[src/rtl/uart_relay_buffer.sv]
// Store-and-forward relay between an RX and a TX UART driver, with a
// single-word substitution hook on the way into the queue.
module uart_relay_buffer #(
  parameter int NUM_DATA_BITS = 12,
  parameter int FIFO_DEPTH    = 16
) (
  input  logic                          sys_clk,
  input  logic                          rst,
  input  logic                          rx_new_data,
  input  logic [NUM_DATA_BITS-1:0]      rx_data,
  input  logic                          tx_ready,
  output logic                          tx_start,
  output logic [NUM_DATA_BITS-1:0]      tx_data,
  input  logic                          mitm_enable,
  input  logic [NUM_DATA_BITS-1:0]      match_data,
  input  logic [NUM_DATA_BITS-1:0]      replace_data,
  input  logic                          flush,
  output logic [$clog2(FIFO_DEPTH):0]   fifo_count,
  output logic                          fifo_empty,
  output logic                          fifo_full,
  output logic                          overflow
);

  // state     | meaning
  // IDLE      | waiting for a queued word and an idle TX driver
  // START     | tx_start pulse, tx_data holds the popped word
  // WAIT_BUSY | waiting for the driver to drop tx_ready
  // WAIT_DONE | waiting for the driver to finish the frame
  typedef enum logic [1:0] {IDLE, START, WAIT_BUSY, WAIT_DONE} state_t;

  localparam int AW = $clog2(FIFO_DEPTH);
  localparam logic [AW:0] FULL_COUNT = (AW+1)'(FIFO_DEPTH);

  state_t state, state_next;

  logic [NUM_DATA_BITS-1:0] mem [FIFO_DEPTH];
  logic [AW-1:0]            wr_ptr, rd_ptr;
  logic [AW:0]              count_next;
  logic [NUM_DATA_BITS-1:0] wr_word;
  logic                     push_req, push_ok, pop, drop;

  assign push_req = rx_new_data && !flush;
  // Flush suppresses the pop so the queue really ends up empty.
  assign pop      = (state == IDLE) && !fifo_empty && tx_ready && !flush;
  assign push_ok  = push_req && (!fifo_full || pop);
  assign drop     = push_req && fifo_full && !pop;
  assign wr_word  = (mitm_enable && (rx_data == match_data)) ? replace_data : rx_data;

  always_comb begin
    count_next = fifo_count;
    if (flush)
      count_next = '0;
    else if (push_ok && !pop)
      count_next = fifo_count + (AW+1)'(1);
    else if (pop && !push_ok)
      count_next = fifo_count - (AW+1)'(1);
  end

  always_ff @(posedge sys_clk) begin
    if (push_ok)
      mem[wr_ptr] <= wr_word;
  end

  always_ff @(posedge sys_clk or negedge rst) begin
    if (!rst) begin
      wr_ptr     <= '0;
      rd_ptr     <= '0;
      fifo_count <= '0;
      fifo_empty <= 1'b1;
      fifo_full  <= 1'b0;
      overflow   <= 1'b0;
      tx_data    <= '0;
    end else begin
      fifo_count <= count_next;
      fifo_empty <= (count_next == '0);
      fifo_full  <= (count_next == FULL_COUNT);
      if (flush) begin
        wr_ptr   <= '0;
        rd_ptr   <= '0;
        overflow <= 1'b0;
      end else begin
        if (push_ok)
          wr_ptr <= wr_ptr + AW'(1);
        if (pop)
          rd_ptr <= rd_ptr + AW'(1);
        if (drop)
          overflow <= 1'b1;
      end
      if (pop)
        tx_data <= mem[rd_ptr];
    end
  end

  always_ff @(posedge sys_clk or negedge rst) begin
    if (!rst)
      state <= IDLE;
    else
      state <= state_next;
  end

  always_comb begin
    state_next = state;
    tx_start   = 1'b0;
    case (state)
      IDLE:      if (pop) state_next = START;
      START: begin
        tx_start   = 1'b1;
        state_next = WAIT_BUSY;
      end
      WAIT_BUSY: if (!tx_ready) state_next = WAIT_DONE;
      WAIT_DONE: if (tx_ready) state_next = IDLE;
      default:   state_next = IDLE;
    endcase
  end

endmodule

[config.mk]
export PLATFORM = ihp-sg13g2
export DESIGN_NAME = uart_relay_buffer
export DESIGN_NICKNAME = d
export VERILOG_FILES = /design/src/rtl/uart_relay_buffer.sv
export SDC_FILE = /design/constraint.sdc
export NUM_CORES = 1
export LEC_CHECK = 0
export ABC_AREA = 0
export BUFFER_PORTS_ARGS = -buffer_cell sg13g2_buf_2
export CORE_ASPECT_RATIO = 1.2
export CORE_MARGIN = 20
export CORE_UTILIZATION = 40
export DETAILED_ROUTE_END_ITERATION = 6
export PLACE_DENSITY_LB_ADDON = 0.05
export SLEW_MARGIN = 20
export SYNTH_ARGS = -nofsm -noshare
export SYNTH_HDL_FRONTEND = slang
export SYNTH_SLANG_ARGS = --single-unit
[constraint.sdc]
create_clock -name sys_clk -period 3.1 [get_ports sys_clk]
set_input_delay 0 -clock sys_clk [delete_from_list [all_inputs] [get_ports sys_clk]]
set_output_delay 0 -clock sys_clk [all_outputs]
set_load 0.1 [all_outputs]
Word-level counts from Yosys, hierarchy flattened
Memories as Yosys holds them, arrays and structs flattened. A register that Yosys moved wholly into a read port is not among the register bits.
Cells that the tools add are included.
{"block": "word_totals", "register_bits": 18, "mem_bits_rw": 192, "output_inout_bits": 21, "mem_count": 1}
{"name": "mem", "depth": 16, "word_bits": 12, "rd": 1, "rd_ports_with_merged_regs": 1, "write_ports": 1, "line_no": "36", "source": "logic [NUM_DATA_BITS-1:0] mem [FIFO_DEPTH];"}
{"block": "classes", "add_sub_neg": 4, "n_eq_ne": 8, "muxes": 17, "reduce_logical": 23}
{"op": "$mux 4", "count": 4}
{"op": "$mux 5", "count": 3}
{"op": "$eq 12x12->1", "count": 1}
{"op": "$mux 12", "count": 1}
{"op": "$logic_and 1x1->1", "count": 10}
{"op": "$add 4x1->4 const B", "count": 2}
{"op": "$pmux 2 s4", "count": 1}
{"op": "$logic_not 1->1", "count": 6}
{"op": "$mux 2", "count": 3}
{"op": "$ne 2x2->1 const B", "count": 3}
{"op": "$reduce_bool 2->1", "count": 3}
{"op": "$add 5x1->5 const B", "count": 1}
{"op": "$eq 5x5->1 const B", "count": 1}
{"op": "$logic_not 5->1", "count": 1}
{"op": "$mux 1", "count": 5}
{"op": "$sub 5x1->5 const B", "count": 1}
{"op": "$eq 2x2->1 const B", "count": 2}
{"op": "$reduce_and 3->1", "count": 1}
{"op": "$eq 2x1->1 const B", "count": 1}
{"op": "$logic_not 2->1", "count": 1}
{"op": "$logic_or 1x1->1", "count": 1}

Logic depth before layout (Yosys ltp)
Gate-level depths: netlist of run 1.
{"block": "depth", "ltp_word": 12, "mapped_depth": 10, "depth_no_buf": 5}

Worst setup path after synthesis of run 1
No wires, ideal clock.
{"block": "synth_timing", "path_type": "reg-to-reg", "start": "register fifo_count[0]", "end": "register fifo_full", "setup_time_ps": 138, "t_arrival_ps": 1230, "required_ps": 2962, "setup_slack_ps": 1732, "path_stages_with_launch": 7, "period_less_slack_ps": 1368, "path_cell_list": "dfrbpq_1 buf_1 nor4_1 and4_1 a21oi_1 mux2_1 a221oi_1"}
{"block": "synth_via", "elab_chain_len": 5, "word_cells_on_any_way": 6, "cone_classes": "add/sub: 2; eq/ne: 1; mux: 3"}
{"item": "start, declared", "line_no": "18", "source": "output logic [$clog2(FIFO_DEPTH):0] fifo_count,"}
{"item": "start signal, assigned", "line_no": "74", "source": "fifo_count <= count_next;"}
{"item": "$sub 5x1->5", "line_no": "56", "source": "count_next = fifo_count - (AW+1)'(1);"}
{"item": "$mux 5", "line_no": "55", "source": "else if (pop && !push_ok)"}
{"item": "$mux 5 (*)", "line_no": "53", "source": "else if (push_ok && !pop)"}
{"item": "$mux 5 (*)", "line_no": "51", "source": "if (flush)"}
{"item": "$eq 5x5->1 (*)", "line_no": "76", "source": "fifo_full <= (count_next == FULL_COUNT);"}
{"item": "end signal, assigned", "line_no": "76"}
{"item": "end, declared", "line_no": "20", "source": "output logic fifo_full,"}
Mark *: on every way between the ends. The rest lies on a longest branch, timed or not.
A chain may end at the register's enable or synchronous reset.

Worst setup path in the final report of run 1
{"block": "layout_timing", "start": "register state[1]", "end": "memory mem[6][4]"}
{"block": "layout_via", "elab_chain_len": 8}
{"item": "start, declared", "line_no": "34", "source": "state_t state, state_next;"}
{"item": "start signal, assigned", "line_no": "98", "source": "state <= state_next;"}
{"item": "$logic_not 2->1", "line_no": "44", "source": "assign pop = (state == IDLE) && !fifo_empty && tx_ready && !flush;"}
{"item": "$logic_and 1x1->1 (3 in a row)", "line_no": "44"}
{"item": "$logic_or 1x1->1", "line_no": "45", "source": "assign push_ok = push_req && (!fifo_full || pop);"}
{"item": "$logic_and 1x1->1", "line_no": "45"}
{"item": "$mux 1", "line_no": "60", "source": "if (push_ok)"}
{"item": "$mux 1 (implied by the code)", "line_no": "61", "source": "mem[wr_ptr] <= wr_word;"}
{"item": "end, declared", "line_no": "36"}
No other way between the ends.

==> summary.txt, run 1 <==
Placement
  – PortBufs: a little over 60
  – GP Congestion: 0.552
  – Final HPWL DP: between 20,000 and 30,000 µm
  – Setup WS pre-CTS: between 1 and 1.5 ns

Power and ir drop
  – Leak Pwr: between 1500 and 2000 nW
  – Power Dens Cells: between 300 and 400 nW/µm²
  – Power Total: around 7.6 mW
  – Maximum VDD drop: roughly 0.0055 V

Hold path
  – Worst hold path class: input port to flop

Worst setup path
  – Critical path origin: state[1]
  – Internal reg-to-reg setup slack: 1.09 ns
  – Crit path capture: mem[6][4]
  – CP startpoint kind: flop
  – CP cell instances: or2_1 -> o21ai_1 -> buf_2 -> buf_1 -> nand4_1 -> buf_1 -> nand2_1 -> o21ai_1
  – Reg2Reg Launch Point: state[1]
  – Kind of critical path: flop to flop
  – FF-to-FF End: mem[6][4]
  – Slowest cell on the critical path: nand4_1
  – Max incr delay on CP: roughly 0.45 ns
  – CP max FO: 8
  – Required time worst endpoint: approximately 3.3 ns
  – Nature of the critical path endpoint: flop
  – Crit path DAT: approximately 2.2 ns
  – Worst r2r path cells: 8

Timing
  – Fmax: between 400 and 500 MHz
  – Final WS setup: about 1.1 ns
  – Worst hold slack: 0.0121 ns
  – Setup TNS Final: 0 ns
  – RSZ-0062 raised after global routing: false
  – Finish-stage setup viols: 0
  – Final period util: 0.648
  – Final hold violation count: 0
  – Max Slew Vio Count: 0
  – Relative slew slack: 0.689
  – Min Tclk post-route: 2.01 ns
  – Slew @ Worst Pin: about 0.8 ns
  – Max-fanout violation count: 0
  – Final Skew: 0.00848 ns

Logic synthesis
  – Top cells by count, synth: nand2_1 (223), dfrbpq_1 (222), o21ai_1 (198)
  – Average size of a mapped cell: roughly 20 µm²
  – Seq cells post-synth: about 220
  – Commonest register cell after synthesis: dfrbpq_1
  – Post-Syn Area: 19,900 µm²
  – Cell taking the most area after synthesis: dfrbpq_1
  – Yosys top cell area share: 0.546
  – Top post-synthesis cells by area: dfrbpq_1 (55%), mux4_1 (9.2%), o21ai_1 (9.0%)
  – Syn. warnings: 1
  – Post-Synthesis Cells: between 1,000 and 1,500
  – Most numerous cell in the Yosys netlist: nand2_1
  – Register area share after synthesis: 0.546
  – Yosys cell types: 34

CTS
  – PostCTS Resize Cnt: 0
  – Worst-Skew Late Latency: approximately 0.3 ns
  – Clock buffer depth: 3
  – Total CTS buffers: 33
  – Clock sinks: between 200 and 250
  – Root buf cell: buf_8
  – CTS H-Tree Depth: 2
  – CTS clk-pin slew, worst paths: 0.03 ns
  – CTS tree: built

Layout
  – Area grow syn2layout: 14.5%
  – Fill cells: 2,817
  – Final net count: ~1,400
  – Share of cells above drive strength 1: 0.0774
  – # diodes: 0

Detailed routing
  – Aggregate routed wire length: 36,700 µm
  – First-pass detailed-route iteration total: 4
  – First DRT Iteration DRCs: between 200 and 300
  – Via density: just under 6
  – Wirelength per Cell: 27.9 µm
  – Antenna viol nets, final: 0
  – Drc violations: 0
  – Via count: 7,672

Die
  – Tap Count: 0
  – Row count: 63
  – I/O Pins: between 60 and 70
  – Initial Util: 0.411
  – Die Y: between 200 and 300 µm
  – Die X: between 200 and 250 µm
  – Die Footprint: 69,300 µm²
  – Core area: 48,500 µm²

GRT
  – Remaining global-route overflow: 0
  – Initial antenna violation count: 0
  – Total track usage: 0.0705
  – First-pass GRT wire length: approximately 57,000 µm
  – Largest net degree at the start of global routing: 9
  – Vias in the first global route: roughly 8,300

Job
  – Max-cap violations: 0

Status
  – Outcome: complete, no violations
==> metrics by stage <==
step	cell area, µm²	instances	utilization
2_1_floorplan	21300	1212	-
3_3_place_gp	21300	1273	0.438
3_5_place_dp	21300	1273	0.438
4_1_cts	22800	1317	0.471
5_1_grt	22800	1317	0.471
6_report	22800	1317	0.471
==> critical path, delay by kind of cell (launching register included) <==
family / cells / cell delay (ns)
compound gates: 2 / 0.34
flops: 1 / 0.20
simple gates: 3 / 0.70
buf+inv: 3 / 0.64
==> cell usage in the layout (no fill, tap or decap) <==
master	count
a21o_1	1
a21oi_1	9
a221oi_1	3
a22oi_1	2
and2_1	3
and3_1	1
and4_1	2
buf_1	107
buf_16	28
buf_2	64
buf_8	5
dfrbpq_1	222
dlygate4sd3_1	10
inv_1	37
inv_2	1
mux2_1	37
mux4_1	48
nand2_1	223
nand2_2	2
nand2b_1	4
nand3_1	39
nand3b_1	2
nand4_1	13
nor2_1	16
nor2_2	1
nor2b_1	2
nor3_1	15
nor4_1	1
nor4_2	1
o21ai_1	198
or2_1	3
or3_1	2
tiehi	192
xnor2_1	18
xor2_1	5
==> worst min-delay path by stage <==
stage	startpoint	end	slack (ns)	cells after the start
2_1_floorplan	tx_ready	state[0]	0.07	1
3_3_place_gp	tx_ready	state[0]	0.18	2
3_5_place_dp	tx_ready	state[0]	0.18	2
4_1_cts	rx_data[11]	mem[2][11]	0.001	4
5_1_grt	rx_data[0]	mem[0][0]	0.01	4
6_report	rx_data[11]	mem[2][11]	0.01	4
==> where the power goes <==
part           internal, mW  switching (mW)
Clock                  1.42           0.824
Combinational         0.302           0.568
Sequential             4.34           0.121
Total                  6.06            1.51
==> kinds of logic (layout without fill, tap and decap cells) <==
family          count (synthesis)  count (layout)  share of synthesized area
other cells                     1             192                   0.000364
flops                         222             222                      0.546
compound gates                213             213                     0.0982
xor+xnor                       23              23                     0.0168
simple gates                  330             330                      0.132
mux                            85              85                      0.126
buf+inv                       147             252                     0.0808
==> sequential cells by signal (all words and copies together) (netlist names) <==
register	count
fifo_full	1
state	2
tx_data	12
mem	192
rd_ptr	4
wr_ptr	4
fifo_empty	1
overflow	1
fifo_count	5
==> what timing repair did <==
item	4_1_cts	5_1_grt
hold endpoints to repair	16	0
hold buffers	10	0
setup buffers	0	0
==> layer usage <==
metal / vias to the layer above / wire length, µm / global-route usage
Metal1: 4127 / - / -
Metal2: 3517 / 19100 / 0.163
Metal3: 28 / 17400 / 0.122
Metal4: 0 / 225 / 0
Metal5: - / 0 / 0
==> cell type report <==
| cell class | count | area (µm²) | share of cell area |
|---|---|---|---|
| clock inverter | 1 | 7.26 | 0.000318 |
| timing repair buffer | 181 | 1520 | 0.0667 |
| multi-input combinational | 651 | 7420 | 0.325 |
| clock buffer | 33 | 1390 | 0.0609 |
| sequential | 222 | 10900 | 0.477 |
| tie | 192 | 1390 | 0.0611 |
| inverter | 37 | 201 | 0.00883 |
Note: power is estimated with default switching activity, not from simulation.
==> run 2: changes to the inputs <==
Clock period 3.1 ns to 1.77 ns, I/O delays scaled along.
==> run 2 against run 1 <==
Maximum frequency up 25%. Critical path type unchanged. Sequential share of layout area down 0.50 points. Sequential power up 75%.
==> summary.txt, run 2 (synthesis results as in run 1) <==
Status
  – Outcome: complete, no violations

Worst setup path
  – FF-to-FF End: mem[3][5]
  – Crit path DAT: about 1.8 ns
  – Kind of critical path: flop to flop
  – Reg2Reg Launch Point: state[0]
  – Required time worst endpoint: about 1.9 ns
  – Worst r2r path cells: 8
  – Internal reg-to-reg setup slack: roughly 0.16 ns
  – CP startpoint kind: flop
  – CP max FO: 8
  – Nature of the critical path endpoint: flop

Die
  – Initial Util: 0.411
  – Core area: 48,500 µm²
  – Tap Count: 0
  – Die Footprint: slightly below 70,000 µm²
  – Row count: between 60 and 70
  – Die Y: roughly 280 µm
  – I/O Pins: 63
  – Die X: 244 µm

GRT
  – Total track usage: 0.0716
  – Initial antenna violation count: 0
  – Vias in the first global route: just over 8,000
  – First-pass GRT wire length: 56,900 µm
  – Largest net degree at the start of global routing: 9
  – Remaining global-route overflow: 0

CTS
  – CTS clk-pin slew, worst paths: about 0.030 ns
  – CTS H-Tree Depth: 2
  – Worst-Skew Late Latency: 0.30 ns
  – Clock sinks: between 200 and 250
  – Root buf cell: buf_8
  – Clock buffer depth: 3
  – Total CTS buffers: 33
  – CTS tree: built
  – Post-CTS setup buffers: 0

Timing
  – Worst hold slack: just under 0.03 ns
  – Min Tclk post-route: around 1.6 ns
  – Slew @ Worst Pin: ~0.38 ns
  – RSZ-0062 raised after global routing: false
  – Max-fanout violation count: 0
  – Finish-stage setup viols: 0
  – Final hold violation count: 0
  – Relative slew slack: 0.848
  – Final Skew: 0.00633 ns
  – Final WS setup: between 0.15 and 0.2 ns
  – Fmax: ~620 MHz
  – Final period util: 0.908
  – Max Slew Vio Count: 0
  – Setup TNS Final: 0 ns

Hold path
  – Critical hold path startpoint: replace_data[8]
  – Hold path cells: 4
  – Worst hold path class: input port to flop
  – Hold Crit Endpoint: mem[6][8]

Power and ir drop
  – Comb power frac: 0.115
  – Switching share of power: 0.200
  – Clk network pwr share: 0.296
  – Psw: around 2.7 mW
  – Seq pwr share: 0.589
  – Leak Pwr: about 1700 nW
  – Cell internal pwr: between 10 and 15 mW
  – Maximum VDD drop: approximately 0.0069 V
  – Power Dens Cells: 576 nW/µm²

Detailed routing
  – First DRT Iteration DRCs: roughly 230
  – Drc violations: 0
  – First-pass detailed-route iteration total: 4
  – Aggregate routed wire length: roughly 37,000 µm
  – Wirelength per Cell: 27.9 µm
  – Via density: between 5 and 6
  – Via count: around 7,700
  – Antenna viol nets, final: 0

Placement
  – GP Congestion: roughly 0.55
  – Placed Area: approximately 22,000 µm²
  – PortBufs: 62
  – Final HPWL DP: between 20,000 and 30,000 µm
  – Setup WS pre-CTS: approximately 0.14 ns

Layout
  – Largest regs: mem: 192 flops, tx_data: 12 flops, fifo_count: 5 flops
  – Largest Register: mem
  – Share of cells above drive strength 1: 0.0966
  – Most frequent cells in the layout: nand2_1 (223), dfrbpq_1 (222), o21ai_1 (198), tiehi (192), buf_1 (104)
  – Commonest non-fill, non-tap cell in the layout: nand2_1
  – Largest register FFs: 192
  – # diodes: 0
  – Area grow syn2layout: 15.8%
  – Final net count: 1,379
  – Final instance area: 23,100 µm²

Job
  – Max-cap violations: 0
[run 2: changes by cell type in the layout (fill, tap and decap cells not counted)]
cell / previous run / this run
buf_1: 107 / 104
buf_2: 64 / 79
buf_8: 5 / 9
buf_4: 0 / 8
dlygate4sd3_1: 10 / 5
[run 2: final cells by class]
class	count	area [µm²]
Clock buffer	33	1390
Clock inverter	1	7.26
Fill cell	2826	25400
Inverter	37	201
Multi-Input combinational cell	651	7420
Sequential cell	222	10900
Tie cell	192	1390
Timing Repair Buffer	200	1760
[run 2: timing repair]
item	in CTS	in global routing
hold buffers	5	0
resized for setup	0	1
setup endpoints to repair	0	24
endpoints found under the hold margin	11	0
[run 2: how the worst max path moves through the flow]
stage,startpoint,end,cells after the start
after global routing,state[0],mem[3][5],9
after detailed placement,state[1],mem[3][2],8
after CTS,state[1],mem[3][5],8
after global placement,state[1],mem[3][2],8
after floorplan,fifo_count[0],fifo_full,6
final,state[0],mem[3][5],8
[run 2: worst max-delay path: stages (launching register included)]
cell and delay, ns:
dfrbpq_1 0.20, or2_1 0.18, o21ai_1 0.18, buf_2 0.17
buf_1 0.14, nand4_1 0.13, buf_1 0.17, buf_1 0.17
o21ai_1 0.12
[run 2: power by group through the flow]
| stage | clock [mW] | combinational (mW) | sequential, mW |
|---|---|---|---|
| 6_report | 3.93 | 1.52 | 7.82 |
| 4_1_cts | 4.00 | 1.53 | 7.83 |
| 3_3_place_gp | 0 | 1.52 | 7.88 |
| 5_1_grt | 4.15 | 1.66 | 7.87 |
| 2_1_floorplan | 0 | 0.809 | 8.22 |
| 3_5_place_dp | 0 | 1.53 | 7.89 |
[run 2: metal layers]
metal,global-route usage,vias to the layer above,wire length [µm]
Metal4,0,0,252
Metal5,0,-,0
Metal2,0.167,3464,19600
Metal3,0.123,53,17400
Metal1,-,4168,-
[run 2: stage by stage]
| stage | cells | utilization | power [mW] |
|---|---|---|---|
| 5_1_grt | 1336 | 0.476 | 13.7 |
| 4_1_cts | 1336 | 0.476 | 13.4 |
| 3_3_place_gp | 1297 | 0.445 | 9.40 |
| 3_5_place_dp | 1297 | 0.445 | 9.41 |
| 6_report | 1336 | 0.476 | 13.3 |
| 2_1_floorplan | 1212 | - | 9.03 |
==> run 3: changes to the inputs <==
Settings changed: CORE_ASPECT_RATIO 1.2 to default.
==> run 3 against run 2 <==
Via count grew 0.94%. Maximum frequency grew 5.4%. Power grew 0.11%. Routed wire length grew 2.4%. Highest routed layer unchanged. Non-clock buffer count grew 9.
==> summary.txt, run 3 (synthesis results as in run 1) <==
Detailed routing
  – First DRT Iteration DRCs: between 200 and 300
  – Wirelength per Cell: 28.4 µm
  – Drc violations: 0
  – First-pass detailed-route iteration total: 4
  – Metal3 WL: 18,600 µm
  – Via density: around 5.8
  – Antenna viol nets, final: 0
  – Aggregate routed wire length: between 30,000 and 40,000 µm
  – Wire length on Metal4: between 600 and 700 µm
  – DRT Metal2 WL: around 19,000 µm
  – Via count: slightly below 8,000

Layout
  – Final net count: ~1,400
  – Finished Layout Cells: approximately 1,300
  – Area grow syn2layout: 16.2%
  – Commonest non-fill, non-tap cell in the layout: nand2_1
  – # diodes: 0
  – Largest regs: mem: 192 flops, tx_data: 12 flops, fifo_count: 5 flops
  – Most frequent cells in the layout: nand2_1 (223), dfrbpq_1 (222), o21ai_1 (198), tiehi (192), buf_1 (98)
  – Share of cells above drive strength 1: 0.108
  – Largest Register: mem
  – Final instance area: between 20,000 and 25,000 µm²
  – Final Core Density: 0.474
  – Largest register FFs: between 150 and 200

Timing
  – Min Tclk post-route: 1.52 ns
  – RSZ-0062 raised after global routing: false
  – Setup TNS Final: 0 ns
  – Slew @ Worst Pin: 0.465 ns
  – Finish-stage setup viols: 0
  – Max Slew Vio Count: 0
  – Final period util: 0.861
  – Final Skew: between 0.007 and 0.008 ns
  – Max-fanout violation count: 0
  – Fmax: around 660 MHz
  – Relative slew slack: 0.815
  – Worst hold slack: between 0.015 and 0.02 ns
  – Final hold violation count: 0
  – Final WS setup: between 0.2 and 0.25 ns

Placement
  – Final HPWL DP: around 29,000 µm
  – Placed Area: about 22,000 µm²
  – Setup WS pre-CTS: around 0.11 ns
  – PortBufs: 62
  – Cell total after placement: about 1,300
  – GP Congestion: 0.555

Status
  – Outcome: complete, no violations

GRT
  – Initial antenna violation count: 0
  – Vias in the first global route: about 8,000
  – Remaining global-route overflow: 0
  – First-pass GRT wire length: 58,100 µm
  – Total track usage: 0.0729
  – Largest net degree at the start of global routing: 9

Worst setup path
  – CP startpoint kind: flop
  – CP cell instances: or2_1 -> o21ai_1 -> buf_2 -> buf_8 -> nand4_1 -> buf_1 -> buf_4 -> o21ai_1
  – Internal reg-to-reg setup slack: 0.25 ns
  – Kind of critical path: flop to flop
  – Slowest cell on the critical path: nand4_1
  – Most frequent CP cell: o21ai_1
  – Top cell family by delay on the critical path: buffers and inverters
  – Critical path origin: state[1]
  – Worst path depth: 8
  – FF-to-FF End: mem[1][11]
  – Required time worst endpoint: 1.94 ns
  – Worst r2r path cells: 8
  – Reg2Reg Launch Point: state[1]
  – Max incr delay on CP: around 0.28 ns
  – CP max FO: 8
  – Worst path bufs/invs: 4
  – Crit path capture: mem[1][11]
  – Crit path DAT: 1.70 ns
  – Nature of the critical path endpoint: flop

Die
  – I/O Pins: 63
  – Initial Util: 0.408
  – Die Y: around 260 µm
  – Die X: 263 µm
  – Die Footprint: 69,200 µm²
  – Core area: a little under 50,000 µm²
  – Row count: 58
  – Tap Count: 0

CTS
  – Clock sinks: 222
  – CTS clk-pin slew, worst paths: approximately 0.030 ns
  – CTS H-Tree Depth: 2
  – CTS tree: built
  – Worst-Skew Late Latency: about 0.3 ns
  – Total CTS buffers: 33
  – PostCTS Resize Cnt: 0
  – Clock buffer depth: 3
  – Root buf cell: buf_8

Hold path
  – Worst hold path class: input port to flop
  – Critical hold path startpoint: replace_data[7]

Power and ir drop
  – Cell internal pwr: ~11 mW
  – Clk network pwr share: 0.297
  – Psw: 2.66 mW
  – Seq pwr share: 0.588
  – Power Total: 13.3 mW
  – Leak Pwr: around 1700 nW
  – Comb power frac: 0.115
  – Maximum VDD drop: ~0.022 V
  – Switching share of power: 0.200
  – Power Dens Cells: 574 nW/µm²

Job
  – Max-cap violations: 0
[run 3: cell types whose count changed in the layout (fill, tap and decap cells not counted)]
cell,change
buf_1,-6
buf_2,+13
buf_4,+4
buf_8,-1
dlygate4sd3_1,-1
[run 3: per-layer routing]
| metal | vias to the layer above | track usage | share of wire |
|---|---|---|---|
| Metal1 | 4185 | - | - |
| Metal2 | 3504 | 0.166 | 0.50 |
| Metal3 | 68 | 0.129 | 0.49 |
| Metal4 | 0 | 0 | 0.016 |
| Metal5 | - | 0 | 0 |
[run 3: power by group through the flow]
stage               Clock, mW  Combinational (mW)  Sequential, mW
floorplan                   0               0.809            8.22
global placement            0                1.51            7.88
detailed placement          0                1.53            7.88
CTS                      4.00                1.54            7.83
global route             4.18                1.66            7.87
finish                   3.94                1.52            7.82
[run 3: worst register-to-register path: stages (launching register included)]
cell and delay [ns]:
dfrbpq_1 0.21, or2_1 0.17, o21ai_1 0.10, buf_2 0.13
buf_8 0.10, nand4_1 0.28, buf_1 0.20, buf_4 0.12
o21ai_1 0.08
[run 3: cell type report]
class | instances | area (µm²)
clock inverters | 1 | 7.26
flip-flops and latches | 222 | 10900
repair buffers | 209 | 1860
tie cells | 192 | 1390
multi-input cells | 651 | 7420
fillers | 2823 | 25700
clock buffers | 33 | 1390
inverters | 37 | 201
[run 3: worst min-delay path by stage]
stage / to / slack, ns / cells after the start
after floorplan: state[0] / 0.07 / 1
after global placement: state[0] / 0.18 / 2
after detailed placement: state[0] / 0.17 / 2
after CTS: mem[6][7] / 0.02 / 4
after global routing: mem[6][7] / 0.03 / 4
final: mem[6][7] / 0.02 / 4
[run 3: what timing repair did]
action | 4_1_cts | 5_1_grt
setup buffers | 0 | 2
endpoints found under the setup margin | 0 | 4
endpoints found under the hold margin | 8 | 0
hold buffers | 4 | 0
